<file path="config.mk">
export PLATFORM = ihp-sg13g2
export DESIGN_NAME = aclk_time_entry_flat
export DESIGN_NICKNAME = d
export VERILOG_FILES = /design/src/rtl/aclk_pkg.sv /design/src/rtl/aclk_time_entry_if.sv /design/src/rtl/aclk_time_valid.sv /design/src/rtl/aclk_time_entry.sv /design/src/flat_wrapper.sv
export SDC_FILE = /design/constraint.sdc
export NUM_CORES = 1
export LEC_CHECK = 0
export ABC_AREA = 1
export BUFFER_PORTS_ARGS = -buffer_cell sg13g2_buf_2
export CORE_MARGIN = 22
export CORE_UTILIZATION = 56
export CTS_CLUSTER_DIAMETER = 120
export DETAILED_ROUTE_END_ITERATION = 6
export GPL_ROUTABILITY_DRIVEN = 0
export PLACE_DENSITY = 0.81
export RECOVER_POWER = 25
export SLEW_MARGIN = 25
export SYNTH_ARGS = -nofsm -noshare
export SYNTH_HDL_FRONTEND = slang
export SYNTH_SLANG_ARGS = --single-unit
</file>
<file path="constraint.sdc">
create_clock -name clk -period 1.4 [get_ports clk]
set_input_delay 0.21 -clock clk [delete_from_list [all_inputs] [get_ports clk]]
set_output_delay 0.21 -clock clk [all_outputs]
set_load 0.1 [all_outputs]
</file>
<file path="src/rtl/aclk_pkg.sv">
// Shared definitions for the time-entry keypad block.
// Holds the special key codes, the FSM state encoding and the number of
// digits that make up a complete HH:MM entry.
package aclk_pkg;

  localparam logic [3:0] KEY_SET   = 4'hA;
  localparam logic [3:0] KEY_CLEAR = 4'hB;

  localparam int unsigned NUM_DIGITS = 4;

  typedef logic [1:0] state_t;

  localparam state_t StIdle  = 2'd0;
  localparam state_t StEntry = 2'd1;
  localparam state_t StLoad  = 2'd2;

endpackage

</file>
<file path="src/rtl/aclk_time_entry_if.sv">
// Keypad / time-load bus of the alarm-clock time-entry block.
//   key_valid, key_code, one_second       : keypad and 1 Hz tick (to entry block)
//   new_current_time_{ms,ls}_{hr,min}     : entered digits (from entry block)
//   load_new_c, entry_active, entry_error : status strobes (from entry block)
// master = keypad/timebase side, slave = entry block.
interface aclk_time_entry_if;

  logic       key_valid;
  logic [3:0] key_code;
  logic       one_second;
  logic [3:0] new_current_time_ms_hr;
  logic [3:0] new_current_time_ls_hr;
  logic [3:0] new_current_time_ms_min;
  logic [3:0] new_current_time_ls_min;
  logic       load_new_c;
  logic       entry_active;
  logic       entry_error;

  modport master (
    output key_valid, key_code, one_second,
    input  new_current_time_ms_hr, new_current_time_ls_hr,
    input  new_current_time_ms_min, new_current_time_ls_min,
    input  load_new_c, entry_active, entry_error
  );

  modport slave (
    input  key_valid, key_code, one_second,
    output new_current_time_ms_hr, new_current_time_ls_hr,
    output new_current_time_ms_min, new_current_time_ls_min,
    output load_new_c, entry_active, entry_error
  );

endinterface

</file>
<file path="src/rtl/aclk_time_valid.sv">
// Combinational 24-hour time check on four BCD digits (HH:MM).
//   ms_hr_i, ls_hr_i, ms_min_i, ls_min_i : digits
//   valid_o                              : 1 when 00:00 <= time <= 23:59
module aclk_time_valid (
  input  logic [3:0] ms_hr_i,
  input  logic [3:0] ls_hr_i,
  input  logic [3:0] ms_min_i,
  input  logic [3:0] ls_min_i,
  output logic       valid_o
);

  logic hr_ok;

  always_comb begin
    hr_ok   = (ms_hr_i < 4'd2)  ? (ls_hr_i <= 4'd9) :
              (ms_hr_i == 4'd2) ? (ls_hr_i <= 4'd3) : 1'b0;
    valid_o = hr_ok && (ms_min_i <= 4'd5) && (ls_min_i <= 4'd9);
  end

endmodule

</file>
<file path="src/rtl/aclk_time_entry.sv">
// Keypad time entry for the alarm clock. Digits shift in from the right;
// SET with four digits forming a valid 24-hour time pulses load_new_c for one
// cycle, otherwise pulses entry_error. Entry aborts silently after
// TIMEOUT_SEC one_second ticks without an accepted key.
//   clk   : system clock
//   reset : asynchronous active-high reset
//   bus   : keypad inputs, entered digits and status strobes (slave side)
module aclk_time_entry
  import aclk_pkg::*;
#(
  parameter int unsigned TIMEOUT_SEC = 10
) (
  input  logic              clk,
  input  logic              reset,
  aclk_time_entry_if.slave  bus
);

  localparam int unsigned TmoW = (TIMEOUT_SEC > 1) ? $clog2(TIMEOUT_SEC) : 1;

  state_t            state_q, state_d;
  logic [15:0]       dig_q, dig_d;   // {ms_hr, ls_hr, ms_min, ls_min}
  logic [2:0]        cnt_q, cnt_d;
  logic [TmoW-1:0]   tmo_q, tmo_d;
  logic              err_q, err_d;
  logic              time_valid;
  logic              is_digit;

  aclk_time_valid u_time_valid (
    .ms_hr_i  (dig_q[15:12]),
    .ls_hr_i  (dig_q[11:8]),
    .ms_min_i (dig_q[7:4]),
    .ls_min_i (dig_q[3:0]),
    .valid_o  (time_valid)
  );

  always_comb begin
    state_d  = state_q;
    dig_d    = dig_q;
    cnt_d    = cnt_q;
    tmo_d    = tmo_q;
    err_d    = 1'b0;
    is_digit = (bus.key_code <= 4'd9);

    case (state_q)
      StIdle: begin
        if (bus.key_valid && is_digit) begin
          dig_d   = {12'h000, bus.key_code};
          cnt_d   = 3'd1;
          tmo_d   = '0;
          state_d = StEntry;
        end
      end
      StEntry: begin
        if (bus.key_valid && is_digit) begin
          dig_d = {dig_q[11:0], bus.key_code};
          if (cnt_q != 3'(NUM_DIGITS)) cnt_d = cnt_q + 3'd1;
          tmo_d = '0;
        end else if (bus.key_valid && bus.key_code == KEY_CLEAR) begin
          dig_d = '0;
          cnt_d = '0;
          tmo_d = '0;
        end else if (bus.key_valid && bus.key_code == KEY_SET) begin
          tmo_d = '0;
          if (cnt_q == 3'(NUM_DIGITS) && time_valid) begin
            state_d = StLoad;
          end else begin
            err_d   = 1'b1;
            dig_d   = '0;
            cnt_d   = '0;
            state_d = StIdle;
          end
        end else if (bus.one_second) begin
          // Codes C-F fall through here, so they never restart the timeout.
          if (tmo_q == TmoW'(TIMEOUT_SEC - 1)) begin
            dig_d   = '0;
            cnt_d   = '0;
            tmo_d   = '0;
            state_d = StIdle;
          end else begin
            tmo_d = tmo_q + TmoW'(1);
          end
        end
      end
      StLoad: begin
        // Digits stay on the outputs until the next entry starts.
        cnt_d   = '0;
        state_d = StIdle;
      end
      default: begin
        state_d = StIdle;
      end
    endcase
  end

  always_ff @(posedge clk or posedge reset) begin
    if (reset) begin
      state_q <= StIdle;
      dig_q   <= '0;
      cnt_q   <= '0;
      tmo_q   <= '0;
      err_q   <= 1'b0;
    end else begin
      state_q <= state_d;
      dig_q   <= dig_d;
      cnt_q   <= cnt_d;
      tmo_q   <= tmo_d;
      err_q   <= err_d;
    end
  end

  assign bus.new_current_time_ms_hr  = dig_q[15:12];
  assign bus.new_current_time_ls_hr  = dig_q[11:8];
  assign bus.new_current_time_ms_min = dig_q[7:4];
  assign bus.new_current_time_ls_min = dig_q[3:0];
  assign bus.load_new_c              = (state_q == StLoad);
  assign bus.entry_active            = (state_q == StEntry);
  assign bus.entry_error             = err_q;

endmodule

</file>
<file path="src/flat_wrapper.sv">
// flat-port wrapper written by rule: the top's interface ports become plain ports
module aclk_time_entry_flat import aclk_pkg::*;
#(
  parameter int unsigned TIMEOUT_SEC = 10
)
  (clk, reset, bus_key_valid, bus_key_code, bus_one_second, bus_new_current_time_ms_hr, bus_new_current_time_ls_hr, bus_new_current_time_ms_min, bus_new_current_time_ls_min, bus_load_new_c, bus_entry_active, bus_entry_error);
  aclk_time_entry_if bus_i ();
  input  logic clk;
  input  logic reset;
  input wire logic [$bits(bus_i.key_valid)-1:0] bus_key_valid;
  input wire logic [$bits(bus_i.key_code)-1:0] bus_key_code;
  input wire logic [$bits(bus_i.one_second)-1:0] bus_one_second;
  output wire logic [$bits(bus_i.new_current_time_ms_hr)-1:0] bus_new_current_time_ms_hr;
  output wire logic [$bits(bus_i.new_current_time_ls_hr)-1:0] bus_new_current_time_ls_hr;
  output wire logic [$bits(bus_i.new_current_time_ms_min)-1:0] bus_new_current_time_ms_min;
  output wire logic [$bits(bus_i.new_current_time_ls_min)-1:0] bus_new_current_time_ls_min;
  output wire logic [$bits(bus_i.load_new_c)-1:0] bus_load_new_c;
  output wire logic [$bits(bus_i.entry_active)-1:0] bus_entry_active;
  output wire logic [$bits(bus_i.entry_error)-1:0] bus_entry_error;
  assign bus_i.key_valid = bus_key_valid;
  assign bus_i.key_code = bus_key_code;
  assign bus_i.one_second = bus_one_second;
  assign bus_new_current_time_ms_hr = bus_i.new_current_time_ms_hr;
  assign bus_new_current_time_ls_hr = bus_i.new_current_time_ls_hr;
  assign bus_new_current_time_ms_min = bus_i.new_current_time_ms_min;
  assign bus_new_current_time_ls_min = bus_i.new_current_time_ls_min;
  assign bus_load_new_c = bus_i.load_new_c;
  assign bus_entry_active = bus_i.entry_active;
  assign bus_entry_error = bus_i.entry_error;
  aclk_time_entry #(.TIMEOUT_SEC(TIMEOUT_SEC)) u_core (.clk(clk), .reset(reset), .bus(bus_i));
endmodule
</file>
==> results.tsv, run 1 <==
stage	metric	value	unit
die	n_tap_cell	0	
sta	fin_crit	1233	ps
routing	vias	1296	
clock_tree	cts_resized	0	
synth	syn-cell-area	2720	µm²
setup_path	crit_end	u_core.dig_q[15]	
routing	totalWireLength	4.548	mm
clock_tree	cts-root-buf	buf_4	
global_routing	track_usage	5.348	%
sta	fin_crit_sh	88.06	%
hold_path	hp-class	in2reg	
place	portBuffers	26	
setup_path	startpoint	u_core.cnt_q[0]	
power	p_per_area	1188	nW/µm²
clock_tree	clockBufferDepth	2	
sta	fin_ws	167.2	ps
setup_path	crit_fanout	7	
power	peakVddDrop	0.005589	V
die	pin_count	27	
die	die_w	113.7	µm
routing	remaining_drc_errors	0	
global_routing	grt_start_max_net_pins	9	
layout	mostFrequentLayoutCells	nor2_1 (41), nand2_1 (33), buf_2 (28)	
die	dieArea	12930	µm²
sta	tightest_slew	226.2	ps
synth	synth_warnings	1	
place	dp_hpwl	3.618	mm
setup_path	cp-end-kind	register	
global_routing	grt_pass1_wl	7.480	mm
layout	drive_above_1_share	21.72	%
clock_tree	cts_made_buffers	5	
die	die_h	113.7	µm
setup_path	r2r_cells	11	
synth	synth-seq-area-share	46.83	%
clock_tree	cts_tree	built	
place	place_ws	83.19	ps
layout	area_delta_synth_final	15.34	%
clock_tree	cts_setup_buffers	0	
setup_path	r2r_slack	170	ps
power	finalPower	3.728	mW
setup_path	path_class	reg2reg	
clock_tree	htree_num_levels	2	
clock_tree	cts_num_sinks	26	
global_routing	antenna_found_initial	0	
sta	fmax	811.1	MHz
synth	synth_cell_types	20	
synth	synth_area_per_cell	13.67	µm²
routing	drt-initial-drc-count	70	
sta	drv_slew	0	
synth	ys_seq_elements	26	
sta	hold_slack	243.3	ps
setup_path	critPathLaunchType	register	
run_status	outcome	completed	
die	rows	18	
sta	drv_fanout	0	
global_routing	grt_remaining_overflow	0	
routing	first_pass_iters	4	
synth	syn_inst	199	
routing	ant_nets	0	
layout	final_common_cell	nor2_1	
sta	setup-violations-final	0	
layout	nNetsFinal	251	
sta	skew	7.527	ps
clock_tree	cts.hold.buffers_added	0	
setup_path	required	1470	ps
routing	avgRoutedWirePerCell	18.64	µm
power	leakagePower	111.2	nW
setup_path	timing.rr.end	u_core.dig_q[15]	
sta	slew_headroom	90.98	%
sta	rsz0062_at_grt	no	
job	cap_viol_max_count	0	
sta	hold_viol	0	
sta	tns	0	ps
die	coreArea	4736	µm²
die	initial_core_util	57.43	%
setup_path	rr_startpoint	u_core.cnt_q[0]	
setup_path	arrival	1310	ps
layout	antenna_cells	0	
clock_tree	insertion_delay	200	ps
global_routing	grt_pass1_vias	1310	
synth	synth_nets	207	
clock_tree	path_clk_slew	50	ps
routing	avgViaCountPerCell	5.311	
hold_path	hold_path_depth	4	
==> cell usage after synthesis <==
library cell  count  area share (%)
nor2_1           41              11
nand2_1          33             8.8
dfrbpq_1         26              47
nor3_1           20             6.7
nor2b_1          17             5.7
inv_1            13             2.6
nor2_2           13             5.2
nand2b_1          6             2.0
nand3_1           6             2.0
buf_1             4             1.1
nand4_1           4             1.6
o21ai_1           4             1.3
a21oi_1           2            0.67
inv_2             2            0.53
nand3b_1          2            0.93
xnor2_1           2             1.1
buf_2             1            0.33
buf_8             1            0.87
nand2_2           1            0.40
nor2b_2           1            0.47
==> flip-flops by register name, summed over array words and instances, names as in the netlist <==
name / count
u_core.bus.entry_error: 1
u_core.cnt_q: 3
u_core.dig_q: 16
u_core.state_q: 2
u_core.tmo_q: 4
==> logic make-up after synthesis <==
logic type / after synthesis / synth area share (%)
simple gates: 144 / 44.70
flops: 26 / 46.83
xor+xnor: 2 / 1.067
buf+inv: 21 / 5.404
compound gates: 6 / 2.001
==> where the power goes <==
group	switching (mW)	internal (mW)	total (mW)
registers	0.182	1.43	1.61
clock network	0.158	0.144	0.302
logic	1.30	0.510	1.81
total	1.64	2.08	3.73
==> area by class of cell <==
class / count / area [µm²]
clock buffers: 6 / 79.83
repair buffers: 43 / 386.5
inverters: 15 / 85.28
clock inverters: 2 / 10.89
fillers: 278 / 1598
multi-input cells: 152 / 1299
flip-flops and latches: 26 / 1276
==> routing by layer <==
layer	global-route usage, %	vias up	wire length (µm)
Metal2	13.49	550	2436
Metal4	0	0	37
Metal5	0	-	0
Metal1	-	739	-
Metal3	8.552	7	2075
==> critical path, cell delays in order, from the launching register on <==
cell and delay [ps]:
dfrbpq_1 210, nor2_1 90, nand2_1 90, nor2_1 110, nand2_1 70, nor2_1 80
nand2b_1 80, nand2_2 80, buf_8 100, buf_2 90, nor3_1 50, nor2_1 70
==> stage by stage <==
| stage | area, µm² | cells | util [%] |
|---|---|---|---|
| after floorplan | 2723 | 199 | - |
| after global placement | 3046 | 236 | 64.33 |
| after detailed placement | 3046 | 236 | 64.33 |
| after CTS | 3137 | 244 | 66.25 |
| after global routing | 3137 | 244 | 66.25 |
| final | 3137 | 244 | 66.25 |
==> how the worst min path moves through the flow <==
stage	slack (ps)	startpoint	end
2_1_floorplan	280	u_core.cnt_q[2]	u_core.cnt_q[2]
3_3_place_gp	300	u_core.dig_q[14]	u_core.dig_q[14]
3_5_place_dp	300	u_core.dig_q[14]	u_core.dig_q[14]
4_1_cts	230	bus_key_code[0]	u_core.state_q[1]
5_1_grt	250	bus_key_code[0]	u_core.state_q[1]
6_report	240	bus_key_code[0]	u_core.state_q[1]
Power figures use the tool's default switching activity.
==> inputs of run 2 (changes only) <==
--- a/config.mk
+++ b/config.mk
@@ -8,11 +8,11 @@
 export ABC_AREA = 1
 export BUFFER_PORTS_ARGS = -buffer_cell sg13g2_buf_2
 export CORE_MARGIN = 22
-export CORE_UTILIZATION = 56
+export CORE_UTILIZATION = 60
 export CTS_CLUSTER_DIAMETER = 120
 export DETAILED_ROUTE_END_ITERATION = 6
 export GPL_ROUTABILITY_DRIVEN = 0
-export PLACE_DENSITY = 0.81
+export PLACE_DENSITY = 0.86
 export RECOVER_POWER = 25
 export SLEW_MARGIN = 25
 export SYNTH_ARGS = -nofsm -noshare
==> constraint.sdc (replaced) <==
create_clock -name clk -period 1.5 [get_ports clk]
set_input_delay 0.225 -clock clk [delete_from_list [all_inputs] [get_ports clk]]
set_output_delay 0.225 -clock clk [all_outputs]
set_load 0.1 [all_outputs]
==> run 2 against run 1 <==
Effect of this change: clock skew up 14 ps; global-route usage up 0.49 points; non-clock buffer count down 2; final cell count down 1.2%; clock-buffer cell count down 1; register-to-register slack about the same; die area down 4.1%; critical path type unchanged; critical endpoint is now u_core.dig_q[6]; largest cell class unchanged; largest power group unchanged; highest routed layer unchanged.
==> results.tsv, run 2 (synthesized netlist as in run 1, its figures left out) <==
stage	metric	value	unit
routing	remaining_drc_errors	0	
global_routing	grt_pass1_wl	7.999	mm
clock_tree	cts-root-buf	buf_2	
clock_tree	cts_setup_buffers	0	
layout	area_delta_synth_final	12.54	%
sta	hold_viol	0	
clock_tree	cts.hold.buffers_added	0	
sta	tns	0	ps
routing	avgRoutedWirePerCell	20.71	µm
job	cap_viol_max_count	0	
sta	rsz0062_at_grt	no	
run_status	outcome	completed	
setup_path	critPathLaunchType	register	
layout	final_common_cell	nor2_1	
setup_path	crit_fanout	8	
clock_tree	insertion_delay	220	ps
sta	drv_slew	0	
setup_path	arrival	1440	ps
routing	ant_nets	0	
place	dp_hpwl	4.027	mm
sta	fin_crit	1346	ps
setup_path	path_class	reg2reg	
power	leakagePower	96.43	nW
place	place_ws	98.00	ps
layout	nNetsFinal	249	
sta	skew	21.78	ps
setup_path	timing.rr.end	u_core.dig_q[6]	
die	initial_core_util	62.98	%
sta	fin_ws	154.1	ps
setup_path	r2r_slack	150	ps
sta	drv_fanout	0	
die	die_h	111.3	µm
sta	setup-violations-final	0	
routing	avgViaCountPerCell	5.676	
routing	wl_metal3	2.184	mm
routing	metal2Wirelength	2.671	mm
layout	antenna_cells	0	
power	p_per_area	1110	nW/µm²
setup_path	r2r_cells	10	
routing	wl_metal4	135	µm
clock_tree	cts_tree	built	
layout	largest_reg_flops	16	
sta	fmax	743.0	MHz
routing	first_pass_iters	4	
power	peakVddDrop	0.007734	V
setup_path	startpoint	u_core.state_q[0]	
routing	totalWireLength	4.992	mm
clock_tree	clockBufferDepth	2	
hold_path	min_to	u_core.state_q[1]	
global_routing	grt_remaining_overflow	0	
power	finalPower	3.399	mW
hold_path	hold_path_depth	4	
die	n_tap_cell	0	
global_routing	antenna_found_initial	0	
global_routing	grt_start_max_net_pins	9	
die	coreArea	4318	µm²
routing	drt-initial-drc-count	76	
die	rows	17	
clock_tree	path_clk_slew	90	ps
hold_path	hp-class	in2reg	
place	portBuffers	26	
die	die_w	111.3	µm
global_routing	grt_pass1_vias	1331	
clock_tree	htree_num_levels	2	
sta	slew_headroom	90.39	%
sta	hold_slack	234.6	ps
setup_path	rr_startpoint	u_core.state_q[0]	
sta	tightest_slew	241.0	ps
die	pin_count	27	
layout	mostFrequentLayoutCells	nor2_1 (41), nand2_1 (33), buf_2 (32)	
sta	fin_crit_sh	89.73	%
global_routing	track_usage	5.835	%
layout	drive_above_1_share	20.33	%
layout	largestRegisters	u_core.dig_q x16, u_core.tmo_q x4, u_core.cnt_q x3	
setup_path	cp-end-kind	register	
die	dieArea	12390	µm²
routing	vias	1368	
layout	top_register	u_core.dig_q	
clock_tree	cts_made_buffers	5	
setup_path	required	1600	ps
clock_tree	cts_num_sinks	26	
hold_path	worstHoldStart	bus_key_code[0]	
clock_tree	cts_resized	0	
==> run 2: cell types whose count changed in the layout (fill, tap and decap cells not counted), sizes merged <==
cell and change:
buf -3
==> run 2: critical path: stages (launching register included) <==
cell,delay (ps)
dfrbpq_1,240
inv_2,60
nor2_2,140
inv_2,70
nor2_2,70
nand3b_1,170
nand2_2,130
nor2_2,80
buf_1,140
nor2_1,90
nor2_1,40
==> run 2: through the flow <==
step	utilization (%)	area, µm²	instances
2_1_floorplan	-	2720	199
3_3_place_gp	69.58	3005	234
3_5_place_dp	69.58	3005	234
4_1_cts	70.88	3061	241
5_1_grt	70.88	3061	241
6_report	70.88	3061	241
==> run 2: metal layers <==
layer,up-vias,part of all wire (%),global-route usage [%]
Metal5,-,0,0
Metal4,0,2.7,0
Metal1,728,-,-
Metal3,31,44,9.163
Metal2,609,54,14.92
==> run 2: worst max-delay path by stage <==
stage / slack (ps) / endpoint / cells past startpoint
final: 150 / u_core.dig_q[6] / 10
after global routing: 30 / u_core.tmo_q[3] / 8
after detailed placement: 100 / u_core.dig_q[6] / 12
after global placement: 200 / u_core.dig_q[4] / 12
after floorplan: 10 / u_core.dig_q[10] / 10
after CTS: 170 / u_core.dig_q[6] / 10
==> run 2: cell type report <==
type | instances | area (µm²)
Sequential cell | 26 | 1274
Multi-Input combinational cell | 152 | 1299
Clock inverter | 2 | 10.89
Clock buffer | 5 | 45.36
Inverter | 15 | 85.28
Fill cell | 201 | 1257
Timing Repair Buffer | 41 | 346.6
==> run 2: power by group <==
| part | switching, mW | internal, mW | total (mW) |
|---|---|---|---|
| sequential | 0.175 | 1.32 | 1.50 |
| clock | 0.145 | 0.0712 | 0.217 |
| combinational | 1.23 | 0.451 | 1.68 |
==> inputs of run 3 (changes only) <==
--- a/config.mk
+++ b/config.mk
@@ -7,9 +7,10 @@
 export LEC_CHECK = 0
 export ABC_AREA = 1
 export BUFFER_PORTS_ARGS = -buffer_cell sg13g2_buf_2
+export CORE_ASPECT_RATIO = 0.9
 export CORE_MARGIN = 22
 export CORE_UTILIZATION = 60
-export CTS_CLUSTER_DIAMETER = 120
+export CTS_CLUSTER_DIAMETER = 200
 export DETAILED_ROUTE_END_ITERATION = 6
 export GPL_ROUTABILITY_DRIVEN = 0
 export PLACE_DENSITY = 0.86
==> run 3 against run 2 <==
Effect of this change: via count up 1.5%; first-iteration DRC count up 28%; global-route usage up 0.18 points; utilization increased by 1.7 points; flip-flop and latch count did not move; critical path type unchanged; largest cell class unchanged.
==> results.tsv, run 3 (synthesized netlist as in run 1, its figures left out) <==
stage	metric	value	unit
layout	finish.utilization	72.58	%
clock_tree	cts_setup_buffers	0	
layout	nNetsFinal	248	
routing	drt-initial-drc-count	97	
clock_tree	cts_tree	built	
setup_path	cp-end-kind	register	
layout	drive_above_1_share	20.83	%
place	dpl_cell_area	3014	µm²
layout	top_register	u_core.dig_q	
clock_tree	cts_resized	0	
die	dieArea	12400	µm²
layout	largest_reg_flops	16	
die	die_h	107.9	µm
power	p_per_area	1123	nW/µm²
global_routing	grt_start_max_net_pins	9	
global_routing	use_metal3	8.556	%
routing	vias	1388	
job	cap_viol_max_count	0	
setup_path	rr_startpoint	u_core.state_q[0]	
routing	remaining_drc_errors	0	
power	peakVddDrop	0.006118	V
place	dp_cells	233	
global_routing	grtUsagemetal2	16.57	%
setup_path	critPathLaunchType	register	
hold_path	hp-class	in2reg	
sta	fin_crit_sh	91.62	%
setup_path	path_class	reg2reg	
die	n_tap_cell	0	
hold_path	worstHoldStart	bus_key_code[0]	
sta	rsz0062_at_grt	no	
routing	first_pass_iters	4	
setup_path	r2r_cells	10	
place	dp_hpwl	4.003	mm
sta	drv_fanout	0	
clock_tree	cts.hold.buffers_added	0	
layout	final_area	3097	µm²
routing	totalWireLength	4.993	mm
setup_path	crit_fanout	8	
sta	drv_slew	0	
sta	tightest_slew	236.8	ps
clock_tree	insertion_delay	200	ps
setup_path	r2r_slack	130	ps
die	die_w	115.0	µm
global_routing	grt_remaining_overflow	0	
global_routing	grt_pass1_wl	8.100	mm
clock_tree	path_clk_slew	50	ps
global_routing	grt_pass1_vias	1359	
clock_tree	cts_made_buffers	5	
die	coreArea	4267	µm²
layout	final_common_cell	nor2_1	
setup_path	arrival	1460	ps
global_routing	top_usage_layer	Metal2	
power	leakagePower	86.29	nW
clock_tree	htree_num_levels	2	
layout	area_delta_synth_final	13.88	%
clock_tree	cts_num_sinks	26	
sta	fin_crit	1374	ps
layout	largestRegisters	u_core.dig_q x16, u_core.tmo_q x4, u_core.cnt_q x3	
sta	fmax	727.6	MHz
global_routing	antenna_found_initial	0	
sta	setup-violations-final	0	
place	portBuffers	26	
sta	slew_headroom	90.55	%
die	pin_count	27	
power	finalPower	3.477	mW
routing	avgRoutedWirePerCell	20.80	µm
setup_path	required	1580	ps
layout	mostFrequentLayoutCells	nor2_1 (41), nand2_1 (33), buf_2 (27)	
run_status	outcome	completed	
sta	hold_viol	0	
sta	skew	9.029	ps
routing	avgViaCountPerCell	5.783	
routing	ant_nets	0	
die	rows	16	
layout	fill_cells	222	
sta	tns	0	ps
hold_path	hold_path_depth	4	
global_routing	track_usage	6.012	%
layout	antenna_cells	0	
setup_path	timing.rr.end	u_core.dig_q[6]	
die	initial_core_util	63.73	%
layout	fin_cells	240	
clock_tree	clockBufferDepth	2	
hold_path	min_to	u_core.state_q[1]	
global_routing	use_metal4	0	%
clock_tree	cts-root-buf	buf_4	
run 3: cell count changes in the layout (fill, tap and decap cells not counted):
cell   previous run  this run
buf_1            14        12
buf_8             0         1
buf_2            32        27
buf_4             0         5
run 3: worst max-delay path by stage:
stage / start / endpoint / cells past startpoint
after global routing: u_core.state_q[0] / u_core.dig_q[6] / 10
final: u_core.state_q[0] / u_core.dig_q[6] / 10
after detailed placement: bus_key_code[1] / u_core.dig_q[6] / 12
after CTS: u_core.state_q[0] / u_core.dig_q[6] / 10
after floorplan: u_core.state_q[0] / u_core.dig_q[10] / 10
after global placement: bus_key_code[1] / u_core.dig_q[4] / 12
run 3: final cells by class:
type                       instances  area [µm²]  area share, %
multi-input combinational        152        1299          41.94
clock inverter                     2       10.89         0.3515
timing repair buffer              40       355.6          11.48
clock buffer                       5       72.58          2.343
inverter                          15       85.28          2.753
sequential                        26        1274          41.12
run 3: critical path, cell delays in order, from the launching register on:
cell      delay, ps
dfrbpq_1        230
inv_2            60
nor2_2          150
inv_2            70
nor2_2           70
nand3b_1        170
nand2_2         140
nor2_2           80
buf_1           170
nor2_1           90
nor2_1           40
run 3: power breakdown:
| group | internal [mW] | switching (mW) |
|---|---|---|
| clock | 0.127 | 0.149 |
| combinational | 0.465 | 1.23 |
| sequential | 1.33 | 0.175 |
run 3: per-layer routing:
layer / vias up / wire length [µm]
Metal4: 0 / 185
Metal3: 38 / 2112
Metal1: 726 / -
Metal2: 624 / 2696
Metal5: - / 0
run 3: through the flow:
step	worst slack, ps	hold slack [ps]
floorplan	13.58	284.1
global route	0.1132	296.7
CTS	140.6	269.1
detailed placement	24.27	306.5
finish	125.7	277.4
global placement	165.2	297.3
